## src/rtl/scan_loader_if.sv

```systemverilog
// rtl/scan_loader_if.sv - host command/byte streams and buffer-bank serial port of scan_loader
//
// Signals:
//   cmd_valid/cmd_ready/cmd_write/cmd_addr : command handshake (target buffer, write or read)
//   wr_data/wr_valid/wr_ready              : byte stream into the selected chain
//   rd_data/rd_valid                       : captured bytes out, no back-pressure
//   done                                   : one-cycle command-complete strobe
//   sclk/sin/ssel/saddr/sout               : shared serial port of the eight pattern buffers
// Modports: master = host plus buffer bank side, slave = scan_loader.

interface scan_loader_if;
    logic       cmd_valid;
    logic       cmd_ready;
    logic       cmd_write;
    logic [2:0] cmd_addr;
    logic [7:0] wr_data;
    logic       wr_valid;
    logic       wr_ready;
    logic [7:0] rd_data;
    logic       rd_valid;
    logic       done;
    logic       sclk;
    logic       sin;
    logic       ssel;
    logic [2:0] saddr;
    logic       sout;

    modport master (
        output cmd_valid, cmd_write, cmd_addr, wr_data, wr_valid, sout,
        input  cmd_ready, wr_ready, rd_data, rd_valid, done, sclk, sin, ssel, saddr
    );

    modport slave (
        input  cmd_valid, cmd_write, cmd_addr, wr_data, wr_valid, sout,
        output cmd_ready, wr_ready, rd_data, rd_valid, done, sclk, sin, ssel, saddr
    );
endinterface

```

## src/rtl/scan_loader.sv

```systemverilog
// rtl/scan_loader.sv - serial scan-chain master that loads and reads back the pattern buffers
//
// Ports:
//   clk  : core clock
//   rst  : asynchronous active-high reset
//   bus  : scan_loader_if.slave (command, write/read byte streams, done, serial port)
// Parameters:
//   buffer_size  : bytes per pattern buffer (chain length in bytes)
//   buffer_width : bits per byte, fixed at 8
//   clk_div      : core clocks per sclk period, even and >= 2
// Optional feature macro SCAN_READBACK_EN: when defined, cmd_write=0 performs a
// non-destructive read-back (sout recirculated to sin and captured onto rd_data).
// When undefined every command is a write and rd_valid/rd_data are tied low.

module scan_loader #(
    parameter int buffer_size  = 22,
    parameter int buffer_width = 8,
    parameter int clk_div      = 4
) (
    input logic          clk,
    input logic          rst,
    scan_loader_if.slave bus
);
    localparam int half   = clk_div / 2;
    localparam int byte_w = (buffer_size > 1) ? $clog2(buffer_size) : 1;
    localparam int half_w = (half > 1) ? $clog2(half) : 1;
    localparam int bit_w  = $clog2(buffer_width);

    typedef enum logic [2:0] {IDLE, LOAD, SHIFT_LO, SHIFT_HI, FINISH} state_t;

    state_t                  state;
    logic [byte_w-1:0]       byte_cnt;
    logic [bit_w-1:0]        bit_cnt;
    logic [half_w-1:0]       phase_cnt;
    logic [buffer_width-1:0] shreg;
    logic                    write_mode;
    logic                    accept_write;
    logic                    sout_bit;

`ifdef SCAN_READBACK_EN
    logic [buffer_width-1:0] cap;
    assign accept_write = bus.cmd_write;
    assign sout_bit     = bus.sout;
`else
    logic unused_inputs;
    assign accept_write  = 1'b1;
    assign sout_bit      = 1'b0;
    assign unused_inputs = bus.cmd_write ^ bus.sout;
    assign bus.rd_valid  = 1'b0;
    assign bus.rd_data   = '0;
`endif

    always_ff @(posedge clk or posedge rst) begin
        if (rst) begin
            state         <= IDLE;
            byte_cnt      <= '0;
            bit_cnt       <= '0;
            phase_cnt     <= '0;
            shreg         <= '0;
            write_mode    <= 1'b0;
            bus.cmd_ready <= 1'b1;
            bus.wr_ready  <= 1'b0;
            bus.done      <= 1'b0;
            bus.sclk      <= 1'b0;
            bus.sin       <= 1'b0;
            bus.ssel      <= 1'b0;
            bus.saddr     <= 3'd0;
`ifdef SCAN_READBACK_EN
            cap           <= '0;
            bus.rd_valid  <= 1'b0;
            bus.rd_data   <= '0;
`endif
        end else begin
            bus.done <= 1'b0;
`ifdef SCAN_READBACK_EN
            bus.rd_valid <= 1'b0;
`endif
            case (state)
                // FINISH also shows cmd_ready, so a command can be taken there directly.
                IDLE, FINISH: begin
                    if (bus.cmd_valid) begin
                        write_mode    <= accept_write;
                        bus.saddr     <= bus.cmd_addr;
                        bus.ssel      <= 1'b1;
                        bus.cmd_ready <= 1'b0;
                        bus.wr_ready  <= accept_write;
                        byte_cnt      <= '0;
                        state         <= LOAD;
                    end else begin
                        state <= IDLE;
                    end
                end

                LOAD: begin
                    if (!write_mode || bus.wr_valid) begin
                        shreg        <= write_mode ? bus.wr_data : '0;
                        bus.sin      <= write_mode ? bus.wr_data[buffer_width-1] : sout_bit;
                        bus.wr_ready <= 1'b0;
                        bit_cnt      <= '0;
                        phase_cnt    <= '0;
                        state        <= SHIFT_LO;
                    end
                end

                SHIFT_LO: begin
                    if (phase_cnt == half_w'(half - 1)) begin
                        phase_cnt <= '0;
                        bus.sclk  <= 1'b1;
                        state     <= SHIFT_HI;
`ifdef SCAN_READBACK_EN
                        // Sampled on the same edge that raises sclk, before the chain shifts.
                        cap <= {cap[buffer_width-2:0], bus.sout};
`endif
                    end else begin
                        phase_cnt <= phase_cnt + 1'b1;
                    end
                end

                SHIFT_HI: begin
                    if (phase_cnt == half_w'(half - 1)) begin
                        phase_cnt <= '0;
                        bus.sclk  <= 1'b0;
                        if (bit_cnt == bit_w'(buffer_width - 1)) begin
`ifdef SCAN_READBACK_EN
                            if (!write_mode) begin
                                bus.rd_data  <= cap;
                                bus.rd_valid <= 1'b1;
                            end
`endif
                            if (byte_cnt == byte_w'(buffer_size - 1)) begin
                                bus.ssel      <= 1'b0;
                                bus.sin       <= 1'b0;
                                bus.done      <= 1'b1;
                                bus.cmd_ready <= 1'b1;
                                state         <= FINISH;
                            end else begin
                                byte_cnt     <= byte_cnt + 1'b1;
                                bus.wr_ready <= write_mode;
                                state        <= LOAD;
                            end
                        end else begin
                            bit_cnt <= bit_cnt + 1'b1;
                            shreg   <= {shreg[buffer_width-2:0], 1'b0};
                            // Read-back feeds sout straight back so the chain is left intact.
                            bus.sin <= write_mode ? shreg[buffer_width-2] : sout_bit;
                            state   <= SHIFT_LO;
                        end
                    end else begin
                        phase_cnt <= phase_cnt + 1'b1;
                    end
                end

                default: state <= IDLE;
            endcase
        end
    end
endmodule

```

## src/flat_wrapper.sv

```systemverilog
// flat-port wrapper written by rule: the top's interface ports become plain ports
module scan_loader_flat 
#(
    parameter int buffer_size  = 22,
    parameter int buffer_width = 8,
    parameter int clk_div      = 4
)
  (clk, rst, bus_cmd_valid, bus_cmd_write, bus_cmd_addr, bus_wr_data, bus_wr_valid, bus_sout, bus_cmd_ready, bus_wr_ready, bus_rd_data, bus_rd_valid, bus_done, bus_sclk, bus_sin, bus_ssel, bus_saddr);
  scan_loader_if bus_i ();
  input logic clk;
  input logic rst;
  input wire logic [$bits(bus_i.cmd_valid)-1:0] bus_cmd_valid;
  input wire logic [$bits(bus_i.cmd_write)-1:0] bus_cmd_write;
  input wire logic [$bits(bus_i.cmd_addr)-1:0] bus_cmd_addr;
  input wire logic [$bits(bus_i.wr_data)-1:0] bus_wr_data;
  input wire logic [$bits(bus_i.wr_valid)-1:0] bus_wr_valid;
  input wire logic [$bits(bus_i.sout)-1:0] bus_sout;
  output wire logic [$bits(bus_i.cmd_ready)-1:0] bus_cmd_ready;
  output wire logic [$bits(bus_i.wr_ready)-1:0] bus_wr_ready;
  output wire logic [$bits(bus_i.rd_data)-1:0] bus_rd_data;
  output wire logic [$bits(bus_i.rd_valid)-1:0] bus_rd_valid;
  output wire logic [$bits(bus_i.done)-1:0] bus_done;
  output wire logic [$bits(bus_i.sclk)-1:0] bus_sclk;
  output wire logic [$bits(bus_i.sin)-1:0] bus_sin;
  output wire logic [$bits(bus_i.ssel)-1:0] bus_ssel;
  output wire logic [$bits(bus_i.saddr)-1:0] bus_saddr;
  assign bus_i.cmd_valid = bus_cmd_valid;
  assign bus_i.cmd_write = bus_cmd_write;
  assign bus_i.cmd_addr = bus_cmd_addr;
  assign bus_i.wr_data = bus_wr_data;
  assign bus_i.wr_valid = bus_wr_valid;
  assign bus_i.sout = bus_sout;
  assign bus_cmd_ready = bus_i.cmd_ready;
  assign bus_wr_ready = bus_i.wr_ready;
  assign bus_rd_data = bus_i.rd_data;
  assign bus_rd_valid = bus_i.rd_valid;
  assign bus_done = bus_i.done;
  assign bus_sclk = bus_i.sclk;
  assign bus_sin = bus_i.sin;
  assign bus_ssel = bus_i.ssel;
  assign bus_saddr = bus_i.saddr;
  scan_loader #(.buffer_size(buffer_size), .buffer_width(buffer_width), .clk_div(clk_div)) u_core (.clk(clk), .rst(rst), .bus(bus_i));
endmodule
```

## config.mk

```make
export PLATFORM = ihp-sg13g2
export DESIGN_NAME = scan_loader_flat
export DESIGN_NICKNAME = d
export VERILOG_FILES = /design/src/rtl/scan_loader_if.sv /design/src/rtl/scan_loader.sv /design/src/flat_wrapper.sv
export SDC_FILE = /design/constraint.sdc
export NUM_CORES = 1
export LEC_CHECK = 0
export BUFFER_PORTS_ARGS = -buffer_cell sg13g2_buf_2
export CELL_PAD_IN_SITES_DETAIL_PLACEMENT = 0
export CELL_PAD_IN_SITES_GLOBAL_PLACEMENT = 2
export CORE_MARGIN = 20
export CORE_UTILIZATION = 38
export CTS_CLUSTER_SIZE = 6
export DETAILED_ROUTE_END_ITERATION = 8
export GPL_TIMING_DRIVEN = 0
export PLACE_DENSITY = 0.92
export SYNTH_ARGS = -nofsm -noshare
export SYNTH_HDL_FRONTEND = slang
export SYNTH_SLANG_ARGS = --single-unit
```

## constraint.sdc

```tcl
create_clock -name clk -period 1.6 [get_ports clk]
set_clock_uncertainty 0.05 [all_clocks]
set_input_delay 0.24 -clock clk [delete_from_list [all_inputs] [get_ports clk]]
set_output_delay 0.24 -clock clk [all_outputs]
set_load 0.1 [all_outputs]
```

* Word-level counts from Yosys, hierarchy flattened
Cells that the tools add are included.
** Operators by class
- Add/subtract/negate cells :: 3
- Eq/ne operators :: 15
- Muxes and demuxes :: 51
- Reductions and logical operators :: 19
** Operators with widths (number)
- two-way mux 7 bit :: 4
- two-way mux 1 bit :: 25
- two-way mux 3 bit :: 8
- two-way mux 5 bit :: 4
- one-hot mux 7 bit (2 select lines) :: 1
- one-hot mux 3 bit (4 select lines) :: 1
- != test 2 x 1 -> 1 bit (second input constant) :: 5
- one-hot mux 1 bit (2 select lines) :: 5
- one-hot mux 5 bit (2 select lines) :: 1
- AND reduction 5 bit :: 2
- AND reduction 4 bit :: 2
- nonzero test 2 bit :: 4
- equality test 3 x 2 -> 1 bit (second input constant) :: 2
- equality test 3 bit (second input constant) :: 2
- != test 2 bit (second input constant) :: 3
- one-hot mux 3 bit (2 select lines) :: 1
- AND reduction 3 bit :: 2
- AND reduction 6 bit :: 1
- adder 5 x 1 -> 5 bit (second input constant) :: 1
- equality test 5 bit (second input constant) :: 1
- AND reduction 2 bit :: 2
- OR reduction 2 bit :: 2
- adder 3 x 1 -> 3 bit (second input constant) :: 1
- equality test 3 x 1 -> 1 bit (second input constant) :: 1
- 7 further kinds :: 7
** Word-level totals
- Register bits :: 29
- Input bits :: 17
- Output and inout port bits :: 18
- Word-level logic and storage cells :: 101

* Logic depth before layout (Yosys ltp)
Gate-level depths: netlist of run 1.
- Word-level depth :: 5
- Gate-level depth with buffers :: 8
- Gate-level depth less buffers :: 5

* Least setup slack after synthesis of run 1
Ideal clock, no wire load.
- Path type :: register -> register
- From :: register u_core.state[1]
- To :: register u_core.shreg[4]
- Setup time :: 119 ps
- Arrival :: 852 ps
- Data required time :: 1431 ps
- Path slack :: 579 ps
- Stages on the path, launching flop included :: 9
- Path buffers :: 3
- Clock period less this slack :: 1021 ps
- Cell sequence :: dfrbpq_1 > nand3b_1 > buf_4 > nor2_2 > nand3b_1 > buf_4 > buf_8 > a21oi_2 > a21o_1
** Between the ends
- Longest elaborated chain between the ends :: 3
- Elaborated cells between the ends (all ways) :: 8
** Ends and longest elaborated chain
- start: declaration :: line scan_loader.sv:31 : state_t state;
- start signal: assignment :: line scan_loader.sv:55 : state <= IDLE;
- start signal: assignment :: line scan_loader.sv:88 : state <= LOAD;
- start signal: assignment :: line scan_loader.sv:90 : state <= IDLE;
- equality test 3 x 2 -> 1 bit / equality test 3 x 1 -> 1 bit (equally long branches) :: line scan_loader.sv:78 : case (state)
- != test 2 bit (no source line), or another cell as far along
- AND reduction 4 bit (no source line)
- end signal: assignment :: line scan_loader.sv:96 : shreg <= write_mode ? bus.wr_data : '0;
- end signal: assignment :: line scan_loader.sv:143 : shreg <= {shreg[buffer_width-2:0], 1'b0};
- end: declaration :: line scan_loader.sv:35 : logic [buffer_width-1:0] shreg;
Parallel ways exist; a longest one is shown, timed or not.
A chain may end at the register's enable or synchronous reset.

* Worst setup path after layout of run 1
Same ends and word-level chain as after synthesis.

==> results of run 1 <==
==> cell type report <==
cell class | count | share of cell area, %
Sequential cell | 29 | 45.3
Multi-Input combinational cell | 103 | 33.2
Timing Repair Buffer | 32 | 8.73
Buffer | 15 | 4.57
Clock buffer | 9 | 4.16
Tie cell | 9 | 2.08
Inverter | 8 | 1.45
Clock inverter | 3 | 0.521
==> worst reg2reg max path, stage delays in order (launching register included) <==
cell and delay [ps]:
dfrbpq_1 270, nand3b_1 120, buf_4 110, nor2_2 60, nand3b_1 90, buf_4 120, buf_8 80, buf_1 160
a21oi_2 60, a21o_1 110
==> path summary, 6_finish.rpt <==
kind	startpoint	end	slack, ps	depth (start not counted)
worst max-delay path	u_core.state[1]$_DFFE_PP0P_	u_core.shreg[4]$_DFFE_PP0P_	270	9
worst min-delay path	bus_wr_data[0]	u_core.shreg[0]$_DFFE_PP0P_	150	3
max in group asynchronous	rst	u_core.shreg[5]$_DFFE_PP0P_	750	4
worst max register to register	u_core.state[1]$_DFFE_PP0P_	u_core.shreg[4]$_DFFE_PP0P_	270	9
worst min register to register	u_core.shreg[0]$_DFFE_PP0P_	u_core.shreg[0]$_DFFE_PP0P_	240	2
min in group asynchronous	rst	u_core.state[0]$_DFFE_PP0P_	420	3
==> routing by layer <==
metal / routed length (µm) / vias up
Metal1: - / 647
Metal2: 2920 / 517
Metal3: 1880 / 21
Metal4: 87 / 5
Metal5: 38 / -
==> placed cells by master (no fill, tap or decap), types with 2 or more instances in the layout <==
cell	synthesis	routed
dfrbpq_1	29	29
buf_2	2	25
buf_1	10	19
nand2_1	17	17
o21ai_1	17	17
a21oi_1	11	11
buf_4	2	11
inv_1	7	10
nand3_1	10	10
a21o_1	10	10
tielo	1	9
mux2_1	7	7
nand2b_1	5	5
nor2_1	4	4
nand3b_1	4	4
nand4_1	3	3
nor3_1	3	3
nor2_2	3	3
and3_1	2	2
or2_1	2	2
a21oi_2	2	2
==> cells by family (layout without fill, tap and decap cells) <==
family	after synthesis	count (layout)	share of synthesized area [%]
AO/OA/AOI/OAI	41	41	15.8
buffers and inverters	23	67	7.10
flip-flops	29	29	53.4
multiplexers	7	7	4.78
other	1	9	0.273
AND/OR/NAND/NOR	55	55	18.6
==> sequential cells by signal, summed over array words and instances, names as in the netlist <==
register and flops:
u_core.byte_cnt 5, u_core.bus.saddr 3, u_core.bus.sin 1, u_core.bus.ssel 1, u_core.phase_cnt 1, u_core.shreg 7
u_core.bus.cmd_ready 1, u_core.bus.sclk 1, u_core.bit_cnt 3, u_core.state 3, u_core.bus.done 1, u_core.write_mode 1
u_core.bus.wr_ready 1
==> synthesized netlist by cell type <==
cell       n
nor2_2     3
nand2_1   17
nor3_1     3
nand4_1    3
buf_1     10
nor2b_1    1
mux2_1     7
or2_1      2
nand2b_1   5
and3_1     2
nand3_1   10
buf_2      2
nor2_1     4
inv_1      7
o21ai_1   17
buf_4      2
buf_8      1
a21oi_1   11
tielo      1
nand3b_1   4
a21o_1    10
dfrbpq_1  29
a22oi_1    1
a21oi_2    2
and2_1     1
inv_2      1
==> metrics by stage <==
step,std cells,util (%),hold slack (ps)
3_5_place_dp,196,45.4,236
3_3_place_gp,187,44.4,221
6_report,208,47.6,150
5_1_grt,208,47.6,135
4_1_cts,208,47.6,140
2_1_floorplan,164,-,212
==> report_power, final <==
group,total [mW],internal (mW),switching (mW)
combinational,0.0688,0.0138,0.0549
sequential,0.963,0.963,0
clock,0.379,0.210,0.168
total,1.41,1.19,0.223
==> impl_metrics.toml, run 1 <==
[routing]
drt-wirelength-per-cell_um = 23.7
via_per_inst = 5.72
drc = 0
ant_nets = 0
vias = 1190
drtIter0Drc = 39
first_pass_iters = 4
drt-total-wl_mm = 4.92

[sta]
fmax_mhz = 752
maxSlewHeadroom_pct = 90.6
rsz0062_at_grt = "false"
setup_viol_count_final = 0
setup_ws_ps = 270
drv_fanout = 0
tightestPinTransition_ps = 235
setup_tns_ps = 0
period_share_pct = 83.1
finalHoldViolations = 0
drv_slew = 0
period_minus_slack_ps = 1330

[setup_path]
critPathRequiredTime_ps = 1650
slowest_stage = "dfrbpq_1"
crit_type = "reg -> reg"
start_kind = "register"
critPathArrivalTime_ps = 1380
cpPeakStageDelay_ps = 270
cp_cell_sequence = "nand3b_1, buf_4, nor2_2, nand3b_1, buf_4, buf_8, buf_1, a21oi_2, a21o_1"
path_delay_family = "buffers and inverters"
cp_max_fo = 8
critPathBufInv = 4
cp-end-kind = "register"

[placed_design]
dp_slack_ps = 272
numPortBuffers = 23
place.gp.congestion = 0.510
dp_hpwl_mm = 3.94
placed_cell_area_um2 = 2990

[clock_tree]
cts-root-buf = "buf_4"
cts_setup_buffers = 0
postCtsResizedCells = 0
holdBufCountCts = 0
cts.sinks = 29
cts.clk_slew.worst_paths_ps = 30
cts_tree = "done"
numCtsBuffers = 9
clock_latency_ps = 220
cts-htree-levels = 3
clock_path_buffers = 2

[finish]
multi_input_area_um2 = 1040
antenna_cells = 0
syn_to_final_growth_pct = 18.0
nets = 224
final.fill_count = 414
drive_gt1_share_pct = 20.7
regArea_um2 = 1420
finish.instance_area_um2 = 3140

[synthesis]
syn_avg_cell_area_um2 = 17.0
yosysSeqAreaShare_pct = 53.4
yosysTopAreaCell = "dfrbpq_1"
synth.area.top_cells = "dfrbpq_1 53%, o21ai_1 5.8%, a21o_1 4.8%, mux2_1 4.8%, nand2_1 4.6%"
syn_inst = 156
ys_ff_latch = 29
synth_area_um2 = 2660
synth_top_area_share_pct = 53.4
synth_cell_types = 26
yosysWarnings = 1

[outcome]
status = "finished clean"

[floorplan]
die_w_um = 124
ios = 35
initial_utilization_pct = 40.3
rows = 21
dieArea_um2 = 15300
core_area_um2 = 6590
n_tap_cell = 0
die_y_um = 124

[grt]
grtUsagemetal3_pct = 6.87
antenna_found_initial = 0
use_metal2_pct = 13.3
grt_pass1_wl_mm = 8.09
grt.metal4_usage_pct = 0
grt_max_degree = 9
globalRouteTotalUtil_pct = 4.84
top_usage_layer = "Metal2"
grt_overflow = 0
grt_pass1_vias = 1295

[worst_hold_path]
hold_class = "in -> reg"

[power]
ir_drop_mv = 3.21
p_leak_nw = 226
powerDensity_nw_per_um2 = 450
p_total_mw = 1.41

[flow_run]
maxCapViolations = 0
Note: power is estimated with default switching activity, not from simulation.
==> inputs of run 2 (changes only) <==
--- a/config.mk
+++ b/config.mk
@@ -9,11 +9,11 @@
 export CELL_PAD_IN_SITES_DETAIL_PLACEMENT = 0
 export CELL_PAD_IN_SITES_GLOBAL_PLACEMENT = 2
 export CORE_MARGIN = 20
-export CORE_UTILIZATION = 38
+export CORE_UTILIZATION = 32
 export CTS_CLUSTER_SIZE = 6
 export DETAILED_ROUTE_END_ITERATION = 8
 export GPL_TIMING_DRIVEN = 0
-export PLACE_DENSITY = 0.92
+export PLACE_DENSITY = 0.83
 export SYNTH_ARGS = -nofsm -noshare
 export SYNTH_HDL_FRONTEND = slang
 export SYNTH_SLANG_ARGS = --single-unit
==> constraint.sdc (replaced) <==
create_clock -name clk -period 1.1 [get_ports clk]
set_clock_uncertainty 0.05 [all_clocks]
set_input_delay 0.165 -clock clk [delete_from_list [all_inputs] [get_ports clk]]
set_output_delay 0.165 -clock clk [all_outputs]
set_load 0.1 [all_outputs]
==> impl_metrics.toml, run 2 (synthesized netlist as in run 1, its figures left out) <==
[outcome]
status = "finished clean"

[routing]
vias = 1288
drc = 0
ant_nets = 0
via_per_inst = 5.80
dr_wl_metal4_um = 63
drtIter0Drc = 21
drt-total-wl_mm = 5.40
drt-wirelength-per-cell_um = 24.3
metal2_length_mm = 3.26
wl_metal3_mm = 2.08
first_pass_iters = 4

[setup_path]
reg2regPathDepth = 9
reg2reg_to = "u_core.shreg[4]$_DFFE_PP0P_"
cp_max_fo = 8
ff2ff_setup_slack_ps = 20
cpPeakStageDelay_ps = 210
start_kind = "register"
critPathRequiredTime_ps = 1150
r2r_start = "u_core.state[1]$_DFFE_PP0P_"
critPathArrivalTime_ps = 1140
slowest_stage = "dfrbpq_2"
crit_type = "reg -> reg"
cp-end-kind = "register"
cp_cell_sequence = "nand3b_1, buf_4, nor2_2, nand3b_1, buf_4, buf_8, buf_16, a21oi_2, a21o_1"

[clock_tree]
cts-htree-levels = 3
numCtsBuffers = 9
holdBufCountCts = 0
cts_tree = "done"
cts.clk_slew.worst_paths_ps = 40
cts.sinks = 29
clock_path_buffers = 2
cts-root-buf = "buf_4"
clock_latency_ps = 220

[power]
p_total_mw = 2.07
p_leak_nw = 299
powerDensity_nw_per_um2 = 620
ir_drop_mv = 6.64

[sta]
drv_fanout = 0
finalHoldViolations = 0
period_minus_slack_ps = 1080
period_share_pct = 98.6
setup_viol_count_final = 0
fmax_mhz = 922
setup_ws_ps = 15.3
rsz0062_at_grt = "true"
setup_tns_ps = 0
drv_slew = 0
tightestPinTransition_ps = 224
maxSlewHeadroom_pct = 91.1

[grt]
grt_overflow = 0
grt_pass1_vias = 1332
grt_pass1_wl_mm = 8.45
globalRouteTotalUtil_pct = 4.45
antenna_found_initial = 0
grt_max_degree = 9

[placed_design]
place.gp.congestion = 0.502
placed_cell_area_um2 = 2990
dp_slack_ps = -206
numPortBuffers = 23
dp_hpwl_mm = 4.00

[worst_hold_path]
hold_depth = 2
hold_class = "in -> reg"
hold_path_end = "u_core.bus.saddr[0]$_DFFE_PP0P_"
min-delay-start = "bus_cmd_addr[0]"

[flow_run]
maxCapViolations = 0

[finish]
nets = 238
multi_input_area_um2 = 1060
fin_util_pct = 42.4
most-common-layout-cells = "28 x buf_2, 26 x buf_1, 23 x dfrbpq_1, 17 x nand2_1, 17 x o21ai_1"
finish.instance_area_um2 = 3340
regArea_um2 = 1430
reg.largest.list = "u_core.shreg (7), u_core.byte_cnt (5)"
drive_gt1_share_pct = 27.0
largest_register_ffs = 7
syn_to_final_growth_pct = 25.8
antenna_cells = 0
final.fill_count = 515
layout_commonest_cell = "buf_2"
top_register = "u_core.shreg"

[floorplan]
core_area_um2 = 7890
dieArea_um2 = 17200
initial_utilization_pct = 33.7
ios = 35
n_tap_cell = 0
die_w_um = 131
rows = 23
die_y_um = 131
[run 2: cell count changes in the layout (fill, tap and decap cells not counted), sizes merged]
cell / delta
buf: +14
[run 2: repair_timing]
item,in CTS,in global routing
resized for setup,11,12
endpoints found under the setup margin,20,16
gates cloned,0,0
setup buffers,8,7
pin swaps,3,3
[run 2: layer usage]
layer	vias up	GRT usage, %	share of wire (%)
Metal5	-	0	0
Metal4	0	0	1.2
Metal3	22	6.11	38
Metal2	590	12.5	60
Metal1	676	-	-
[run 2: final cells by class]
type                    count  area share [%]
flip-flops and latches     29            42.8
clock inverters             3           0.488
clock buffers               9            3.91
repair buffers             47            13.9
inverters                   8            1.47
tie cells                   9            1.95
multi-input cells         103            31.6
plain buffers              14            3.85
[run 2: through the flow]
stage | cells | hold WS (ps)
after floorplan | 164 | 212
after global placement | 187 | 225
after detailed placement | 196 | 240
after CTS | 216 | 85.9
after global routing | 222 | 74.1
final | 222 | 90.7
[run 2: worst max-delay path: cells and delay by family, from the launching register on]
family | cells | cell delay (ps)
buffers and inverters | 4 | 350
and+or+nand+nor | 3 | 220
DFF | 1 | 210
AOI/OAI and AO/OA | 2 | 130
[run 2: worst max-delay path by stage]
stage          cells after the start                         endpoint                            from  slack [ps]
6_report                           9      u_core.shreg[4]$_DFFE_PP0P_     u_core.state[1]$_DFFE_PP0P_          20
5_1_grt                            9      u_core.shreg[4]$_DFFE_PP0P_     u_core.state[1]$_DFFE_PP0P_         -40
4_1_cts                            5  u_core.bus.wr_ready$_DFFE_PP0P_  u_core.byte_cnt[0]$_DFFE_PP0P_          20
3_5_place_dp                       9      u_core.shreg[4]$_DFFE_PP0P_     u_core.state[1]$_DFFE_PP0P_        -210
3_3_place_gp                       2      u_core.shreg[2]$_DFFE_PP0P_                             rst         -80
2_1_floorplan                      8      u_core.shreg[4]$_DFFE_PP0P_     u_core.state[1]$_DFFE_PP0P_          80
[run 2: where the power goes]
group	switching (mW)	internal, mW
Clock	0.259	0.306
Sequential	0	1.41
Combinational	0.0805	0.0202
==> inputs of run 3 (changes only) <==
--- a/config.mk
+++ b/config.mk
@@ -9,11 +9,11 @@
 export CELL_PAD_IN_SITES_DETAIL_PLACEMENT = 0
 export CELL_PAD_IN_SITES_GLOBAL_PLACEMENT = 2
 export CORE_MARGIN = 20
-export CORE_UTILIZATION = 32
+export CORE_UTILIZATION = 38
 export CTS_CLUSTER_SIZE = 6
 export DETAILED_ROUTE_END_ITERATION = 8
 export GPL_TIMING_DRIVEN = 0
-export PLACE_DENSITY = 0.83
+export PLACE_DENSITY = 0.92
 export SYNTH_ARGS = -nofsm -noshare
 export SYNTH_HDL_FRONTEND = slang
 export SYNTH_SLANG_ARGS = --single-unit
==> constraint.sdc (replaced) <==
create_clock -name clk -period 1.3 [get_ports clk]
set_clock_uncertainty 0.05 [all_clocks]
set_input_delay 0.195 -clock clk [delete_from_list [all_inputs] [get_ports clk]]
set_output_delay 0.195 -clock clk [all_outputs]
set_load 0.1 [all_outputs]
==> impl_metrics.toml, run 3 (synthesized netlist as in run 1, its figures left out) <==
[sta]
holdWs_ps = 103
setup_tns_ps = 0
drv_slew = 0
period_share_pct = 94.2
drv_fanout = 0
maxSlewHeadroom_pct = 90.4
setup_ws_ps = 74.8
finalHoldViolations = 0
rsz0062_at_grt = "false"
setup_viol_count_final = 0
tightestPinTransition_ps = 241
period_minus_slack_ps = 1230
fmax_mhz = 816

[power]
ir_drop_mv = 3.98
switching_share_pct = 16.0
intPower_mw = 1.46
seqPwrFrac_pct = 68.1
powerDensity_nw_per_um2 = 552
combPwrFrac_pct = 4.9
p_switching_mw = 0.278
clock_power_share_pct = 27.0
p_leak_nw = 226

[setup_path]
cpPeakStageDelay_ps = 230
slowest_stage = "dfrbpq_1"
cp_cell_sequence = "nand3b_1, buf_4, nor2_2, nand3b_1, buf_4, buf_8, buf_2, a21oi_2, a21o_1"
crit_type = "reg -> reg"
critPathRequiredTime_ps = 1360
critPathArrivalTime_ps = 1280
cp_max_fo = 8
cp-end-kind = "register"
start_kind = "register"

[grt]
grt_max_degree = 9
grt_pass1_vias = 1294
globalRouteTotalUtil_pct = 4.84
grt_overflow = 0
antenna_found_initial = 0
grt_pass1_wl_mm = 8.09

[floorplan]
initial_utilization_pct = 40.3
die_w_um = 124
dieArea_um2 = 15300
die_y_um = 124
core_area_um2 = 6590
ios = 35
n_tap_cell = 0
rows = 21

[routing]
vias = 1179
ant_nets = 0
drtIter0Drc = 38
drc = 0
drt-total-wl_mm = 4.92
first_pass_iters = 4
drt-wirelength-per-cell_um = 23.5
via_per_inst = 5.64

[finish]
reg.largest.list = "u_core.shreg (7), u_core.byte_cnt (5)"
most-common-layout-cells = "28 x dfrbpq_1, 26 x buf_2, 19 x buf_1, 17 x nand2_1, 17 x o21ai_1"
largest_register_ffs = 7
antenna_cells = 0
fin_util_pct = 47.8
top_register = "u_core.shreg"
syn_to_final_growth_pct = 18.4
drive_gt1_share_pct = 21.5
nets = 225
layout_commonest_cell = "dfrbpq_1"

[placed_design]
dp_hpwl_mm = 3.94
dp_slack_ps = -15.1
place.gp.congestion = 0.510
numPortBuffers = 23

[clock_tree]
numCtsBuffers = 9
cts_tree = "done"
clock_latency_ps = 220
cts.sinks = 29
cts.clk_slew.worst_paths_ps = 40
clock_path_buffers = 2
cts-htree-levels = 3
cts-root-buf = "buf_4"
holdBufCountCts = 0

[worst_hold_path]
hold_class = "in -> reg"

[outcome]
status = "finished clean"

[flow_run]
maxCapViolations = 0
-- run 3: cell types whose count changed in the layout (fill, tap and decap cells not counted), moves of 2 or more --
cell / change
buf_1: -7
buf_4: -2
buf_2: -2
dfrbpq_2: -5
dfrbpq_1: +5
-- run 3: through the flow --
stage               instance area, µm²  cells  power, mW
floorplan                         2720    164       1.26
global placement                  2920    187       1.28
detailed placement                2990    196       1.28
CTS                               3140    208       1.75
global route                      3150    209       1.79
finish                            3150    209       1.74
-- run 3: power by group through the flow --
stage / sequential (mW) / clock (mW) / combinational [mW]
2_1_floorplan: 1.20 / 0 / 0.0640
3_3_place_gp: 1.20 / 0 / 0.0802
3_5_place_dp: 1.20 / 0 / 0.0836
4_1_cts: 1.18 / 0.487 / 0.0837
5_1_grt: 1.18 / 0.520 / 0.0903
6_report: 1.18 / 0.470 / 0.0846
-- run 3: layer usage --
layer	part of all wire, %	wire (µm)	vias up	global-route usage, %
Metal5	0	0	-	0
Metal4	1.2	57	0	0
Metal3	39	1920	12	6.87
Metal2	60	2940	519	13.3
Metal1	-	-	648	-
-- run 3: layout make-up --
| type | count | area, µm² |
|---|---|---|
| Clock buffer | 9 | 131 |
| Sequential cell | 29 | 1420 |
| Tie cell | 9 | 65.3 |
| Multi-Input combinational cell | 103 | 1040 |
| Inverter | 8 | 45.4 |
| Buffer | 15 | 143 |
| Clock inverter | 3 | 16.3 |
| Timing Repair Buffer | 33 | 283 |
| Fill cell | 413 | 3440 |
-- run 3: what timing repair did --
action	CTS	global route
endpoints found under the setup margin	5	6
gates resized for setup	1	1
pin swaps	1	1
setup buffers	0	1
-- run 3: path summary, 6_finish.rpt --
path,startpoint,endpoint,slack (ps),depth (start not counted)
min in group asynchronous,rst,u_core.state[1]$_DFFE_PP0P_,370,3
max in group asynchronous,rst,u_core.shreg[5]$_DFFE_PP0P_,500,4
hold / removal,bus_wr_data[0],u_core.shreg[0]$_DFFE_PP0P_,100,3
setup / recovery,u_core.state[2]$_DFFE_PP0P_,u_core.shreg[4]$_DFFE_PP0P_,70,9
setup reg to reg,u_core.state[2]$_DFFE_PP0P_,u_core.shreg[4]$_DFFE_PP0P_,70,9
hold reg to reg,u_core.shreg[0]$_DFFE_PP0P_,u_core.shreg[0]$_DFFE_PP0P_,240,2
-- run 3: worst max-delay path: cells and delay by family, from the launching register on --
family	cells	cell delay, ps
buffers and inverters	4	430
DFF	1	230
and+or+nand+nor	3	280
AOI/OAI and AO/OA	2	140
